--- src/rtl/core_run_ctrl_pkg.sv ---
// Shared types for the core run controller: FSM states, run outcome
// encoding and the tohost value that signals a passing program.
package core_run_ctrl_pkg;

    typedef enum logic [1:0] {
        ST_RESET = 2'd0,
        ST_RUN   = 2'd1,
        ST_DONE  = 2'd2
    } state_e;

    typedef enum logic [2:0] {
        EV_NONE    = 3'd0,
        EV_PASS    = 3'd1,
        EV_FAIL    = 3'd2,
        EV_HANG    = 3'd3,
        EV_TIMEOUT = 3'd4
    } event_e;

    localparam int unsigned TOHOST_PASS = 1;

    // tohost outranks hang, hang outranks timeout
    function automatic event_e pick_event(
        input logic tohost,
        input logic is_pass,
        input logic hang,
        input logic tmo
    );
        if (tohost) return is_pass ? EV_PASS : EV_FAIL;
        if (hang)   return EV_HANG;
        if (tmo)    return EV_TIMEOUT;
        return EV_NONE;
    endfunction

endpackage

--- src/rtl/run_ctrl_sat_counter.sv ---
// Up-counter with synchronous clear and count enable that holds at
// all-ones instead of wrapping.
module run_ctrl_sat_counter #(
    parameter int W = 32
) (
    input  logic         clk_i,
    input  logic         rst_i,
    input  logic         clr_i,
    input  logic         en_i,
    output logic [W-1:0] q_o
);

    logic [W-1:0] cnt_q;
    logic [W-1:0] cnt_d;

    always_comb begin
        cnt_d = cnt_q;
        if (clr_i) begin
            cnt_d = '0;
        end else if (en_i && (cnt_q != '1)) begin
            cnt_d = cnt_q + W'(1);
        end
    end

    always_ff @(posedge clk_i or posedge rst_i) begin
        if (rst_i) begin
            cnt_q <= '0;
        end else begin
            cnt_q <= cnt_d;
        end
    end

    assign q_o = cnt_q;

endmodule

--- src/rtl/core_run_ctrl.sv ---
// Core run controller: sequences core reset, runs it, and reports the outcome.
// Define CORE_RUN_CTRL_TRACE_EN for simulation tracing and auto-$finish.
module core_run_ctrl #(
    parameter int                ADDR_W      = 32,
    parameter int                DATA_W      = 32,
    parameter int                CNT_W       = 32,
    parameter int                RST_CYCLES  = 2,
    parameter int                MAX_CYCLES  = 1000,
    parameter int                STALL_LIMIT = 8,
    parameter logic [ADDR_W-1:0] TOHOST_ADDR = 32'h0000_0040
) (
    input  logic              clk,
    input  logic              rst,
    output logic              core_rst_n,
    input  logic              mem_we,
    input  logic [ADDR_W-1:0] mem_addr,
    input  logic [DATA_W-1:0] mem_wdata,
    input  logic [ADDR_W-1:0] pc,
    output logic              done,
    output logic              pass,
    output logic              fail,
    output logic              hang,
    output logic              timeout,
    output logic [DATA_W-2:0] fail_code,
    output logic [CNT_W-1:0]  cycle_count
);

    import core_run_ctrl_pkg::*;

    localparam logic [CNT_W-1:0] RST_LAST = CNT_W'(RST_CYCLES - 1);
    localparam logic [CNT_W-1:0] RUN_LAST = CNT_W'(MAX_CYCLES - 1);
    localparam logic [CNT_W-1:0] STALL_LAST =
        CNT_W'(STALL_LIMIT > 0 ? STALL_LIMIT - 1 : 0);
    localparam logic [DATA_W-1:0] PASS_VAL = DATA_W'(TOHOST_PASS);

    state_e            state_q;
    logic              core_rst_n_q;
    logic              done_q;
    logic              pass_q;
    logic              fail_q;
    logic              hang_q;
    logic              timeout_q;
    logic [DATA_W-2:0] fail_code_q;
    logic [ADDR_W-1:0] prev_pc_q;

    logic [CNT_W-1:0]  rst_cnt;
    logic [CNT_W-1:0]  cyc_cnt;
    logic [CNT_W-1:0]  stall_cnt;

    logic   in_reset;
    logic   in_run;
    logic   tohost;
    logic   stalled;
    logic   hang_hit;
    logic   tmo_hit;
    event_e evt;

    assign in_reset = (state_q == ST_RESET);
    assign in_run   = (state_q == ST_RUN);

    assign tohost = in_run && mem_we && (mem_addr == TOHOST_ADDR)
                    && (mem_wdata != '0);

    // a zero cycle count marks the first RUN cycle, which has no prior PC
    assign stalled = in_run && (cyc_cnt != '0) && (pc == prev_pc_q);

    assign hang_hit = (STALL_LIMIT != 0) && stalled
                      && (stall_cnt == STALL_LAST);
    assign tmo_hit  = in_run && (cyc_cnt == RUN_LAST);

    assign evt = pick_event(tohost, mem_wdata == PASS_VAL, hang_hit, tmo_hit);

    run_ctrl_sat_counter #(.W(CNT_W)) u_rst_cnt (
        .clk_i (clk),
        .rst_i (rst),
        .clr_i (!in_reset),
        .en_i  (in_reset),
        .q_o   (rst_cnt)
    );

    run_ctrl_sat_counter #(.W(CNT_W)) u_cyc_cnt (
        .clk_i (clk),
        .rst_i (rst),
        .clr_i (in_reset),
        .en_i  (in_run && (evt == EV_NONE)),
        .q_o   (cyc_cnt)
    );

    run_ctrl_sat_counter #(.W(CNT_W)) u_stall_cnt (
        .clk_i (clk),
        .rst_i (rst),
        .clr_i (!stalled),
        .en_i  (stalled),
        .q_o   (stall_cnt)
    );

    always_ff @(posedge clk or posedge rst) begin
        if (rst) begin
            state_q      <= ST_RESET;
            core_rst_n_q <= 1'b0;
            done_q       <= 1'b0;
            pass_q       <= 1'b0;
            fail_q       <= 1'b0;
            hang_q       <= 1'b0;
            timeout_q    <= 1'b0;
            fail_code_q  <= '0;
            prev_pc_q    <= '0;
        end else begin
            unique case (state_q)
                ST_RESET: begin
                    if (rst_cnt == RST_LAST) begin
                        state_q      <= ST_RUN;
                        core_rst_n_q <= 1'b1;
                    end
                end
                ST_RUN: begin
                    prev_pc_q <= pc;
                    if (evt != EV_NONE) begin
                        state_q      <= ST_DONE;
                        core_rst_n_q <= 1'b0;
                        done_q       <= 1'b1;
                        pass_q       <= (evt == EV_PASS);
                        fail_q       <= (evt == EV_FAIL);
                        hang_q       <= (evt == EV_HANG);
                        timeout_q    <= (evt == EV_TIMEOUT);
                        if (evt == EV_FAIL) begin
                            fail_code_q <= mem_wdata[DATA_W-1:1];
                        end
                    end
                end
                ST_DONE: begin
                    state_q <= ST_DONE;
                end
                default: begin
                    state_q <= ST_RESET;
                end
            endcase
        end
    end

    assign core_rst_n  = core_rst_n_q;
    assign done        = done_q;
    assign pass        = pass_q;
    assign fail        = fail_q;
    assign hang        = hang_q;
    assign timeout     = timeout_q;
    assign fail_code   = fail_code_q;
    assign cycle_count = cyc_cnt;

`ifdef CORE_RUN_CTRL_TRACE_EN
    logic       fin_arm_q;
    logic [1:0] fin_cnt_q;

    always_ff @(posedge clk or posedge rst) begin
        if (rst) begin
            fin_arm_q <= 1'b0;
            fin_cnt_q <= '0;
        end else begin
            if (tohost) begin
                $display("core_run_ctrl: tohost addr=%h data=%h cycle=%0d",
                         mem_addr, mem_wdata, cyc_cnt);
            end
            if (in_run && (evt != EV_NONE)) begin
                $display("core_run_ctrl: done status=%s cycle=%0d",
                         evt.name(), cyc_cnt);
                fin_arm_q <= 1'b1;
                fin_cnt_q <= '0;
            end else if (fin_arm_q) begin
                if (fin_cnt_q == 2'd1) begin
                    $finish;
                end
                fin_cnt_q <= fin_cnt_q + 2'd1;
            end
        end
    end
`else
    // status is observable on the output ports only
`endif

endmodule

--- config.mk ---
export PLATFORM = ihp-sg13g2
export DESIGN_NAME = core_run_ctrl
export DESIGN_NICKNAME = d
export VERILOG_FILES = /design/src/rtl/core_run_ctrl_pkg.sv /design/src/rtl/run_ctrl_sat_counter.sv /design/src/rtl/core_run_ctrl.sv
export SDC_FILE = /design/constraint.sdc
export NUM_CORES = 1
export LEC_CHECK = 0
export ABC_CLOCK_PERIOD_IN_PS = 3100
export BUFFER_PORTS_ARGS = -buffer_cell sg13g2_buf_2
export CORE_AREA = 17 17 199 202
export DETAILED_ROUTE_END_ITERATION = 7
export DIE_AREA = 0 0 216 219
export PLACE_DENSITY = 0.76
export SYNTH_ARGS = -nofsm -noshare
export SYNTH_HDL_FRONTEND = slang
export SYNTH_SLANG_ARGS = --single-unit
--- constraint.sdc ---
create_clock -name clk -period 3.1 [get_ports clk]
set_input_delay 0.155 -clock clk [delete_from_list [all_inputs] [get_ports clk]]
set_output_delay 0.155 -clock clk [all_outputs]
set_load 0.02 [all_outputs]
==> summary.txt, run 1 <==
Clock tree
  • Post-cts resize count: 0
  • Root buffer cell: sg13g2_buf_8
  • Number of sinks on the clock net: 167
  • Clock tree from TritonCTS: built
  • Count of buffers added by post-CTS timing repair for setup: 0
  • Skew-Pair Late Insertion Delay: between 0.3 and 0.4 ns
  • Clock slew seen by the registers of the worst setup and hold paths: 0.03 ns
  • Clock H-tree levels: 5
  • CTS buffer count: 49
  • Number of buffers on the longest clock path: 3

Hold path
  • Hold/Removal Path Class: primary input to register

Route
  • DRT iter0 DRCs: 390
  • Total wire length after detailed routing: 35,410 um
  • Number of vias after detailed routing: 8,028
  • Routed length per placed instance: 29.22 um
  • Drt first pass iters: 5
  • Remaining antenna violation count: 0
  • Per-cell via count in the routed design: about 6.6
  • DRC: 0

Global route
  • Aggregate global routing overflow: 0
  • Global-route wire length before repair: between 50,000 and 60,000 um
  • Vias in the first global route: 8,117
  • Largest net degree at the start of global routing: 17
  • Total track usage: 0.09902
  • Initial antenna violation count: 0

Worst setup path
  • WP data required: 3.36 ns
  • Worst R2R Setup Slack: about 0.93 ns
  • Crit Reg-Reg Endpoint: u_stall_cnt.q_o[21]$_DFFE_PP0P_
  • Crit path to: u_cyc_cnt.q_o[2]$_DFFE_PP0P_
  • Worst reg2reg path depth: 9
  • Class of the most critical setup path: primary input to register
  • Startpoint of the worst setup timing path: mem_wdata[29]
  • R2R Path Start: u_stall_cnt.q_o[0]$_DFFE_PP0P_
  • Critical path launch point type: primary input
  • Biggest fanout along the worst timing path: 8
  • Critical path capture point type: register
  • Crit path arrival time: between 2 and 2.5 ns

Synthesis
  • Cell area after synthesis: 16,310 um^2
  • Fraction of the mapped netlist area in compound gates: 0.04382
  • Cell taking the most area after synthesis: sg13g2_dfrbpq_1
  • Share of synthesized cell area in and, or, nand and nor gates: 0.2479
  • Post-synthesis sequential area ratio: 0.5016
  • Proportion of synthesized area in mux cells: 0.09234
  • Synth Warn #: 1
  • Cell types occupying the most area after synthesis: sg13g2_dfrbpq_1, sg13g2_mux2_1, sg13g2_nor4_1
  • Number of instances in the synthesized netlist: 923
  • Share of the synthesized area in the top cell type: 0.5016
  • Synth cell types: 31
  • #FFs+latches synth: 167
  • Net count after synthesis: 1,022
  • Combinational family with the most area after synthesis: simple AND/OR/NAND/NOR gates
  • Average cell area after synthesis: 17.67 um^2
  • Commonest register cell after synthesis: sg13g2_dfrbpq_1
  • Area share of xor/xnor cells in the synthesized design: 0.06497

Timing
  • Max-slew violation total from the final report: 0
  • Setup repair after global routing missed its margin: no
  • Max-fanout violation count: 1
  • Tightest Pin Transition: 0.5247 ns
  • Hold Fails Final Rpt: 0
  • Max Clk Rate: about 0.45 GHz
  • Period minus WS final: 2.210 ns
  • Aggregate negative setup slack: 0 ns
  • Headroom to the max-slew limit: 0.7907
  • Tightest hold margin: 0.1162 ns
  • Final setup violation count: 0
  • Final clock period utilization by the worst path: 0.7129
  • Final setup skew: about 0.021 ns

Place
  • Detail Placement HPWL: about 24,000 um
  • Placed cell area: 17,750 um^2
  • Port bufs: 167
  • Placer's final routability congestion estimate: 0.6051
  • Placed Cells incl. Taps: 1,092

Die
  • Core area: 32,920 um^2
  • Die Ht: roughly 220 um
  • Overall die area: 47,300 um^2
  • Horizontal die dimension: 216 um
  • I/O pins: 168
  • Initial core utilization: 0.4954
  • Tap Cells: 0
  • Count of standard-cell rows: 48

Power
  • VDD IR-drop max: 6.521 mV
  • Power density over the cells: around 260 nW/um^2
  • Leakage power: between 900 and 1000 nW

Run
  • Max-capacitance violation count: 0

Finish
  • Register area: 8181 um^2
  • Fin cells: 1,212
  • Layout Utilization: 0.6179
  • Final net count: 1,306
  • Share of post-route cells with drive strength above 1: 0.1856
  • Number of fill cells: 1,562
  • Diodes inserted: 0
  • Area growth from synthesis to final layout: 24.72%
  • Layout Cell Area excl Fill: about 20,000 um^2
  • Area used by multi-input combinational logic: ~7300 um^2

Outcome
  • Status: complete, but fails checks
  • Violated checks: max-fanout violations
==> critical path, stage by stage <==
cell and delay (ns):
sg13g2_dlygate4sd3_1 0.42, sg13g2_buf_2 0.11, sg13g2_nor4_1 0.19, sg13g2_nand2_1 0.14, sg13g2_or4_1 0.27, sg13g2_o21ai_1 0.44
sg13g2_buf_2 0.23, sg13g2_and3_1 0.20, sg13g2_nand4_1 0.15, sg13g2_mux2_1 0.16
==> cells by family (layout without fill, tap and decap cells) <==
logic type,after synthesis,in the layout
simple gates,418,418
flops,167,167
buf+inv,109,398
mux,83,83
compound gates,73,73
xor+xnor,73,73
==> state kept, by name (all words and copies together), names as in the netlist, 2 cells and up <==
name / count
prev_pc_q: 32
state_q: 2
fail_code: 31
u_rst_cnt.q_o: 32
u_cyc_cnt.q_o: 32
u_stall_cnt.q_o: 32
==> power breakdown <==
group          internal (W)  switching [W]  total [W]
Clock               0.00154       0.000739    0.00228
Sequential          0.00291     0.00000989    0.00292
Combinational      0.000110      0.0000841   0.000194
Total               0.00455       0.000832    0.00539
==> stage by stage <==
step           power, W  worst slack, ns
2_1_floorplan  0.003007            1.291
3_3_place_gp   0.003070            1.051
3_5_place_dp   0.003074           0.9878
4_1_cts        0.005374           0.9243
5_1_grt        0.005508           0.6925
6_report       0.005385           0.8900
==> per-layer routing <==
layer,wire [um],up-vias,global-route usage
Metal5,0,-,0
Metal4,1899,0,0.006570
Metal3,14390,278,0.1393
Metal2,19120,3788,0.2668
Metal1,-,3962,-
==> cell usage after synthesis (all sizes together), types with 21 or more instances <==
cell type / instances
xor2: 45
mux2: 83
nor2b: 21
a21oi: 49
inv: 41
nor3: 36
nand4: 31
nor2: 66
nand3: 55
xnor2: 28
dfrbpq: 167
buf: 68
nand2: 47
nor4: 71
and2: 24
==> worst min-delay path by stage <==
| stage | slack, ns | end | from | cells past startpoint |
|---|---|---|---|---|
| 3_3_place_gp | 0.29 | pass$_DFFE_PP0P_ | pass$_DFFE_PP0P_ | 2 |
| 3_5_place_dp | 0.29 | u_rst_cnt.q_o[30]$_DFFE_PP0P_ | u_rst_cnt.q_o[30]$_DFFE_PP0P_ | 2 |
| 5_1_grt | 0.1 | pass$_DFFE_PP0P_ | mem_addr[6] | 5 |
| 4_1_cts | 0.09 | pass$_DFFE_PP0P_ | mem_addr[6] | 5 |
| 6_report | 0.12 | pass$_DFFE_PP0P_ | mem_addr[6] | 5 |
| 2_1_floorplan | 0.25 | pass$_DFFE_PP0P_ | mem_wdata[0] | 2 |
==> placed cells by master (no fill, tap or decap) <==
| cell | instances |
|---|---|
| sg13g2_or2_1 | 7 |
| sg13g2_xor2_1 | 45 |
| sg13g2_inv_1 | 47 |
| sg13g2_and3_1 | 19 |
| sg13g2_buf_16 | 16 |
| sg13g2_nand2b_1 | 7 |
| sg13g2_buf_2 | 168 |
| sg13g2_or3_1 | 5 |
| sg13g2_nand3_1 | 55 |
| sg13g2_dlygate4sd3_1 | 64 |
| sg13g2_nor2b_1 | 21 |
| sg13g2_nand2_1 | 47 |
| sg13g2_nor3_1 | 35 |
| sg13g2_nor2_1 | 66 |
| sg13g2_nand3b_1 | 2 |
| sg13g2_a21oi_1 | 45 |
| sg13g2_and4_1 | 11 |
| sg13g2_nor4_2 | 2 |
| sg13g2_dfrbpq_1 | 167 |
| sg13g2_or4_1 | 16 |
| sg13g2_and2_1 | 24 |
| sg13g2_mux2_1 | 83 |
| sg13g2_nor4_1 | 69 |
| sg13g2_o21ai_1 | 14 |
| sg13g2_buf_8 | 33 |
| sg13g2_a22oi_1 | 3 |
| sg13g2_a21o_1 | 7 |
| sg13g2_buf_1 | 69 |
| sg13g2_xnor2_1 | 28 |
| sg13g2_nor3_2 | 1 |
| sg13g2_nand4_1 | 31 |
| sg13g2_a21oi_2 | 4 |
| sg13g2_inv_2 | 1 |
==> area by class of cell <==
class | instances | area share
inverters | 41 | 0.01106
multi-input cells | 647 | 0.3600
clock buffers | 49 | 0.07395
flip-flops and latches | 167 | 0.4022
clock inverters | 7 | 0.001873
repair buffers | 301 | 0.1509
==> timing repair <==
| action | in CTS | in global routing |
|---|---|---|
| endpoints found under the hold margin | 64 | 0 |
| hold buffers | 64 | 0 |
| endpoints found under the setup margin | 0 | 0 |
(Power assumes the default switching activity.)
==> run 2, diff against run 1 <==
--- a/config.mk
+++ b/config.mk
@@ -5,11 +5,12 @@
 export SDC_FILE = /design/constraint.sdc
 export NUM_CORES = 1
 export LEC_CHECK = 0
-export ABC_CLOCK_PERIOD_IN_PS = 3100
+export ABC_AREA = 1
+export ABC_CLOCK_PERIOD_IN_PS = 1900
 export BUFFER_PORTS_ARGS = -buffer_cell sg13g2_buf_2
-export CORE_AREA = 17 17 199 202
+export CORE_AREA = 17 17 194 197
 export DETAILED_ROUTE_END_ITERATION = 7
-export DIE_AREA = 0 0 216 219
+export DIE_AREA = 0 0 211 214
 export PLACE_DENSITY = 0.76
 export SYNTH_ARGS = -nofsm -noshare
 export SYNTH_HDL_FRONTEND = slang
==> constraint.sdc (replaced) <==
create_clock -name clk -period 1.9 [get_ports clk]
set_input_delay 0.095 -clock clk [delete_from_list [all_inputs] [get_ports clk]]
set_output_delay 0.095 -clock clk [all_outputs]
set_load 0.02 [all_outputs]
==> run 2 against run 1 <==
  * The run ends with max-fanout violations, negative setup slack unresolved
  * Setup slack lost 1.4 ns
  * Sequential share of layout area fell by 3.7 points
  * Core utilization is 9.7 points higher
  * Hold slack lost 0.097 ns
  * Largest cell class unchanged
==> summary.txt, run 2 <==
Outcome
  • Status: complete, but fails checks
  • Violated checks: max-fanout violations, negative setup slack

Clock tree
  • Clock tree from TritonCTS: built
  • Skew-Pair Late Insertion Delay: 0.38 ns
  • CTS buffer count: 49
  • Number of sinks on the clock net: 167
  • Number of buffers on the longest clock path: 3
  • Clock H-tree levels: 5
  • Clock slew seen by the registers of the worst setup and hold paths: roughly 0.030 ns
  • Root buffer cell: sg13g2_buf_8

Timing
  • Hold Fails Final Rpt: 0
  • Final clock period utilization by the worst path: 1.247
  • Max-slew violation total from the final report: 0
  • Aggregate negative setup slack: -30.63 ns
  • Final setup violation count: 94
  • Period minus WS final: 2.369 ns
  • Setup repair after global routing missed its margin: yes
  • Headroom to the max-slew limit: 0.8569
  • Max Clk Rate: 0.4221 GHz
  • Max-fanout violation count: 1
  • Final setup skew: 0.009668 ns
  • Final WS setup: -0.4694 ns
  • Tightest Pin Transition: 0.3588 ns

Worst setup path
  • Worst R2R Setup Slack: -0.47 ns
  • Critical Path Most Common Cell: sg13g2_nor3_2
  • Biggest fanout along the worst timing path: 6
  • Critical path launch point type: register
  • WP data required: 2.15 ns
  • Critical path capture point type: register
  • Crit path arrival time: roughly 2.6 ns
  • Slowest library cell on the worst path: sg13g2_dfrbpq_1
  • Series of cell instances along the critical path: nand3_1 > nor3_2 > inv_2 > nor3_2 > nand4_1 > buf_4 > nor4_2 > nand3_1 > nor3_2 > nand3_1 > nor3_2 > nand2b_1 > nand2_2 > buf_8 > buf_8 > nor2_2 > buf_2 > o21ai_1 > a21oi_1
  • Startpoint of the worst setup timing path: u_cyc_cnt.q_o[2]$_DFFE_PP0P_
  • Max incr delay on CP: between 0.15 and 0.2 ns
  • Class of the most critical setup path: register to register
  • R2R Path Start: u_cyc_cnt.q_o[2]$_DFFE_PP0P_

Finish
  • Area growth from synthesis to final layout: 46.28%
  • Final net count: 1,621
  • Diodes inserted: 0
  • Register area: 8187 um^2
  • Number of fill cells: roughly 1,300
  • Most frequent cells in the layout: sg13g2_buf_1, sg13g2_buf_2, sg13g2_dfrbpq_1
  • Area used by multi-input combinational logic: 6608 um^2
  • Share of post-route cells with drive strength above 1: 0.2803
  • Most common library cell in the layout ignoring fill and taps: sg13g2_buf_1
  • Layout Utilization: 0.7149

Synthesis
  • Top-count cell post-synth: sg13g2_dfrbpq_1
  • Cell area after synthesis: roughly 15,000 um^2
  • Synth Warn #: 1
  • Commonest register cell after synthesis: sg13g2_dfrbpq_1
  • Area share of xor/xnor cells in the synthesized design: 0.02839
  • Combinational family with the most area after synthesis: simple AND/OR/NAND/NOR gates
  • Fraction of the mapped netlist area in compound gates: 0.1035
  • Cell types occupying the most area after synthesis: sg13g2_dfrbpq_1, sg13g2_inv_1, sg13g2_nand2_1
  • Cell taking the most area after synthesis: sg13g2_dfrbpq_1
  • #FFs+latches synth: roughly 170
  • Proportion of synthesized area in mux cells: 0.02839
  • Top post-synthesis cells by count: sg13g2_dfrbpq_1, sg13g2_inv_1, sg13g2_nand2_1
  • Post-synthesis sequential area ratio: 0.5334
  • Share of the synthesized area in the top cell type: 0.5334
  • Number of instances in the synthesized netlist: between 900 and 1,000
  • Synth cell types: 30
  • Net count after synthesis: 1,061
  • Share of synthesized cell area in and, or, nand and nor gates: 0.2325
  • Average cell area after synthesis: ~16 um^2

Die
  • Horizontal die dimension: 211 um
  • Count of standard-cell rows: 47
  • I/O pins: 168
  • Tap Cells: 0
  • Core area: about 31,000 um^2
  • Die Ht: 214 um
  • Initial core utilization: 0.4887
  • Overall die area: 45,150 um^2

Power
  • Power density over the cells: 385.7 nW/um^2
  • Internal power: 0.007324 W
  • VDD IR-drop max: 7.550 mV
  • Switching Share: 0.1536
  • Comb power frac: 0.034
  • Leakage power: about 750 nW
  • Switching power: roughly 0.0013 W
  • Part of the power in registers: 0.538
  • Clk network pwr share: 0.428

Global route
  • Largest net degree at the start of global routing: 17
  • Initial antenna violation count: 0
  • Global-route wire length before repair: 60,510 um
  • Vias in the first global route: around 8,900
  • Total track usage: 0.1155
  • Aggregate global routing overflow: 0

Place
  • Placer's final routability congestion estimate: 0.5103
  • Port bufs: 167
  • Detail Placement HPWL: roughly 27,000 um
  • Setup slack after placement: -0.2848 ns

Route
  • Top routing layer in use: Metal5
  • DR WL Metal3: around 17,000 um
  • Remaining antenna violation count: 0
  • Per-cell via count in the routed design: 6.029
  • Number of vias after detailed routing: 9,206
  • Total wire length after detailed routing: 41,270 um
  • Wire length on Metal2: 21,600 um
  • Routed length per placed instance: 27.03 um
  • DRT iter0 DRCs: between 600 and 700
  • Metal4 Wirelength: a little under 3000 um
  • Drt first pass iters: 5
  • DRC: 0

Hold path
  • Hold/Removal Path Class: primary input to register
  • Hold_sp: mem_addr[6]

Run
  • Max-capacitance violation count: 0
run 2: cell families after synthesis:
logic type | after synthesis
flip-flops | 167
buffers and inverters | 181
multiplexers | 24
XOR/XNOR | 30
AO/OA/AOI/OAI | 157
AND/OR/NAND/NOR | 403
run 2: area by class of cell:
type                            count  area share
Multi-Input combinational cell    614      0.2945
Sequential cell                   167      0.3649
Timing Repair Buffer              543      0.2339
Clock buffer                       49     0.06704
Inverter                          147     0.03793
Clock inverter                      7    0.001698
run 2: worst paths after layout:
kind                                            endpoint  cells after the start
max                         u_cyc_cnt.q_o[8]$_DFFE_PP0P_                     19
min                                     pass$_DFFE_PP0P_                      5
max reg2reg                 u_cyc_cnt.q_o[8]$_DFFE_PP0P_                     19
min reg2reg                             done$_DFFE_PP0P_                      1
max in group asynchronous      fail_code[19]$_DFFE_PP0P_                      6
min in group asynchronous  u_cyc_cnt.q_o[18]$_DFFE_PP0P_                      3
run 2: what timing repair did:
item                                   CTS  global route
setup endpoints to repair               96           101
hold buffers                            63             0
resized for setup                       63            62
pin swaps                               21            19
endpoints found under the hold margin   64             0
setup buffers                           46            36
run 2: worst max-delay path: cells and delay by family (launching register included):
kind | cells | cell delay (ns)
flops | 1 | 0.19
simple gates | 12 | 1.47
buf+inv | 5 | 0.46
compound gates | 2 | 0.12
run 2: power by group through the flow:
stage                     combinational [W]  sequential, W  clock (W)
after detailed placement           0.000199        0.00470          0
final                              0.000292        0.00466    0.00370
after global routing               0.000311        0.00466    0.00389
after CTS                          0.000280        0.00466    0.00370
after floorplan                   0.0000725        0.00471          0
after global placement             0.000196        0.00470          0
run 2: stage by stage:
step / power, W / area, um^2 / cells / hold WS, ns
3_3_place_gp: 0.004895 / 18620 / 1336 / 0.2725
3_5_place_dp: 0.004898 / 18620 / 1336 / 0.2783
6_report: 0.008654 / 22440 / 1527 / 0.01876
2_1_floorplan: 0.004782 / 15610 / 962 / 0.1944
4_1_cts: 0.008638 / 21860 / 1500 / 0.003629
5_1_grt: 0.008855 / 22440 / 1527 / -0.0002165
run 2: routing by layer:
| metal | vias up | GRT usage |
|---|---|---|
| Metal1 | 4487 | - |
| Metal2 | 4256 | 0.3039 |
| Metal3 | 457 | 0.1668 |
| Metal4 | 6 | 0.009440 |
| Metal5 | - | 0 |
==> run 3, diff against run 2 <==
--- a/config.mk
+++ b/config.mk
@@ -6,12 +6,13 @@
 export NUM_CORES = 1
 export LEC_CHECK = 0
 export ABC_AREA = 1
-export ABC_CLOCK_PERIOD_IN_PS = 1900
+export ABC_CLOCK_PERIOD_IN_PS = 2100
 export BUFFER_PORTS_ARGS = -buffer_cell sg13g2_buf_2
-export CORE_AREA = 17 17 194 197
+export CORE_AREA = 17 17 211 214
 export DETAILED_ROUTE_END_ITERATION = 7
-export DIE_AREA = 0 0 211 214
-export PLACE_DENSITY = 0.76
+export DIE_AREA = 0 0 228 231
+export PLACE_DENSITY = 0.75
 export SYNTH_ARGS = -nofsm -noshare
 export SYNTH_HDL_FRONTEND = slang
+export SYNTH_HIERARCHICAL = 1
 export SYNTH_SLANG_ARGS = --single-unit
==> constraint.sdc (replaced) <==
create_clock -name clk -period 2.1 [get_ports clk]
set_input_delay 0.105 -clock clk [delete_from_list [all_inputs] [get_ports clk]]
set_output_delay 0.105 -clock clk [all_outputs]
set_load 0.02 [all_outputs]
==> run 3 against run 2 <==
  * The run still ends with max-fanout violations, negative setup slack unresolved
  * Register-to-register slack got worse by 0.25 ns
  * Hold slack improved by 0.040 ns
  * Wire length increased by 20%
  * Core utilization decreased by 1.2 points
  * Maximum frequency decreased by 16%
  * Non-clock buffer count increased by 43
  * Largest power group unchanged
  * Final cell count increased by 32%
  * Clock power decreased by 8.6%
  * Design area increased by 17%
  * Synthesized cell count increased by 48%
==> summary.txt, run 3 <==
Timing
  • Max-slew violation total from the final report: 0
  • Headroom to the max-slew limit: 0.8661
  • Final setup skew: between 0.015 and 0.02 ns
  • Max Clk Rate: roughly 0.35 GHz
  • Final setup violation count: 96
  • Period minus WS final: 2.817 ns
  • Tightest Pin Transition: roughly 0.34 ns
  • Final WS setup: -0.7169 ns
  • Final clock period utilization by the worst path: 1.341
  • Hold Fails Final Rpt: 0
  • Setup repair after global routing missed its margin: yes
  • Max-fanout violation count: 1

Synthesis
  • Share of the synthesized area in the top cell type: 0.4408
  • Top post-synthesis cells by count: sg13g2_nand2_1, sg13g2_nor2_1, sg13g2_inv_1
  • Net count after synthesis: 1,521
  • Synth cell types: 28
  • #FFs+latches synth: 167
  • Commonest register cell after synthesis: sg13g2_dfrbpq_1
  • Number of instances in the synthesized netlist: 1,422
  • Top-count cell post-synth: sg13g2_nand2_1
  • Synth Warn #: 6
  • Cell area after synthesis: roughly 19,000 um^2
  • Cell types occupying the most area after synthesis: sg13g2_dfrbpq_1, sg13g2_nand2_1, sg13g2_nor2_1
  • Post-synthesis sequential area ratio: 0.4408
  • Cell taking the most area after synthesis: sg13g2_dfrbpq_1
  • Average cell area after synthesis: 13.05 um^2

Global route
  • Total track usage: 0.1147
  • Largest net degree at the start of global routing: 17
  • Global-route wire length before repair: 73,000 um
  • Initial antenna violation count: 0
  • Aggregate global routing overflow: 0
  • Vias in the first global route: 11,230

Clock tree
  • Number of buffers on the longest clock path: 3
  • CTS buffer count: 49
  • Number of sinks on the clock net: 167
  • Clock H-tree levels: 5
  • Skew-Pair Late Insertion Delay: 0.38 ns
  • Root buffer cell: sg13g2_buf_8
  • Clock slew seen by the registers of the worst setup and hold paths: 0.03 ns
  • Clock tree from TritonCTS: built

Die
  • Overall die area: 52,670 um^2
  • I/O pins: 168
  • Tap Cells: 0
  • Core area: roughly 37,000 um^2
  • Die Ht: 231 um
  • Horizontal die dimension: 228 um
  • Count of standard-cell rows: 51
  • Initial core utilization: 0.4976

Hold path
  • Hold/Removal Path Class: primary input to asynchronous set/reset pin

Route
  • Per-cell via count in the routed design: 6.017
  • DR WL Metal3: 17,600 um
  • Drt first pass iters: 4
  • Number of vias after detailed routing: 12,140
  • Wire length on Metal2: 26,830 um
  • DRT iter0 DRCs: around 850
  • DRC: 0
  • Remaining antenna violation count: 0
  • Routed length per placed instance: 24.52 um
  • Metal4 Wirelength: roughly 5000 um
  • Total wire length after detailed routing: around 49,000 um

Finish
  • Area growth from synthesis to final layout: 41.30%
  • Fin cells: 2,017
  • Diodes inserted: 0
  • Final net count: 2,109
  • Layout Utilization: 0.7032
  • Most common library cell in the layout ignoring fill and taps: sg13g2_buf_1
  • Most frequent cells in the layout: sg13g2_buf_1, sg13g2_nor2_1, sg13g2_nand2_1
  • Share of post-route cells with drive strength above 1: 0.2469

Worst setup path
  • Worst R2R Setup Slack: -0.72 ns
  • Biggest fanout along the worst timing path: 8
  • Class of the most critical setup path: register to register
  • Critical path capture point type: register
  • WP data required: 2.35 ns
  • Crit path arrival time: a little over 3 ns
  • Critical path launch point type: register

Outcome
  • Violated checks: max-fanout violations, negative setup slack
  • Status: complete, but fails checks

Power
  • Total power: between 0.008 and 0.009 W
  • VDD IR-drop max: 7.337 mV
  • Power density over the cells: 305.6 nW/um^2
  • Leakage power: 909.8 nW

Place
  • Placer's final routability congestion estimate: 0.5001
  • Port bufs: 167
  • Placed Cells incl. Taps: 1,727
  • Setup slack after placement: -0.3692 ns
  • Detail Placement HPWL: 31,180 um

Run
  • Max-capacitance violation count: 0
[run 3: cell count changes after synthesis, moves of 15 or more]
cell and delta:
sg13g2_nand2b_1 -15, sg13g2_nand2_1 +226, sg13g2_a21oi_1 -41, sg13g2_nor2_1 +148, sg13g2_nor3_1 +50, sg13g2_inv_1 +40, sg13g2_nand2_2 +37, sg13g2_mux2_1 -19
sg13g2_nor4_1 -24, sg13g2_nand3_1 +84, sg13g2_a21oi_2 -20
[run 3: kinds of logic after synthesis]
logic type             after synthesis  synth area share
buffers and inverters              239           0.09063
AND/OR/NAND/NOR                    915            0.4114
XOR/XNOR                            18           0.01408
AO/OA/AOI/OAI                       78           0.03813
multiplexers                         5          0.004889
flip-flops                         167            0.4408
[run 3: path summary, 6_finish.rpt]
kind,to,cells after the start,from
worst max-delay path,u_stall_cnt/q_o[15]$_DFFE_PP0P_,20,u_stall_cnt/q_o[0]$_DFFE_PP0P_
worst min-delay path,u_stall_cnt/q_o[12]$_DFFE_PP0P_,2,rst
worst max register to register,u_stall_cnt/q_o[15]$_DFFE_PP0P_,20,u_stall_cnt/q_o[0]$_DFFE_PP0P_
worst min register to register,fail_code[20]$_DFFE_PP0P_,2,fail_code[20]$_DFFE_PP0P_
max in group asynchronous,prev_pc_q[16]$_DFFE_PP0P_,4,rst
min in group clk,pass$_DFFE_PP0P_,7,mem_addr[28]
[run 3: area by class of cell]
| class | instances | area [um^2] |
|---|---|---|
| multi-input cells | 1016 | 9326 |
| inverters | 190 | 1054 |
| fillers | 1661 | 11070 |
| flip-flops and latches | 167 | 8197 |
| clock buffers | 51 | 1519 |
| repair buffers | 586 | 6087 |
| clock inverters | 7 | 38.10 |
[run 3: repair_timing]
item,in CTS,in global routing
setup buffers,160,48
hold endpoints to repair,64,0
pin swaps,13,43
resized for setup,70,140
hold buffers,64,0
endpoints found under the setup margin,96,96
[run 3: power by group]
part,switching [W],internal (W),total [W]
registers,0.0000143,0.00429,0.00430
clock network,0.00110,0.00228,0.00338
logic,0.000162,0.000170,0.000332
[run 3: stage by stage]
stage	TNS (ns)	area (um^2)	hold WS (ns)
4_1_cts	-31.96	25230	0.04950
5_1_grt	-76.47	26220	0.05071
2_1_floorplan	-56.35	18810	0.2134
6_report	-55.72	26220	0.05920
3_3_place_gp	-20.33	21110	0.2781
3_5_place_dp	-29.08	21110	0.2797
[run 3: worst max-delay path, stage by stage, from the launching register on]
cell and delay (ns):
sg13g2_dfrbpq_2 0.19, sg13g2_nand2_2 0.06, sg13g2_nor3_2 0.12, sg13g2_nand4_1 0.20, sg13g2_nor3_2 0.16, sg13g2_nand4_1 0.18
sg13g2_buf_1 0.12, sg13g2_nor3_2 0.10, sg13g2_nand4_1 0.17, sg13g2_nor3_2 0.13, sg13g2_nand4_1 0.19, sg13g2_nor3_2 0.14
sg13g2_nand4_1 0.18, sg13g2_nor3_2 0.14, sg13g2_nand3_1 0.14, sg13g2_nand2_2 0.10, sg13g2_nand2_2 0.07, sg13g2_buf_8 0.11
sg13g2_buf_16 0.09, sg13g2_nand2_2 0.04, sg13g2_nand2_2 0.05
[run 3: layer usage]
metal / track usage / share of wire
Metal5: 0 / 0.00026
Metal4: 0.01331 / 0.10
Metal2: 0.3113 / 0.54
Metal3: 0.1511 / 0.36
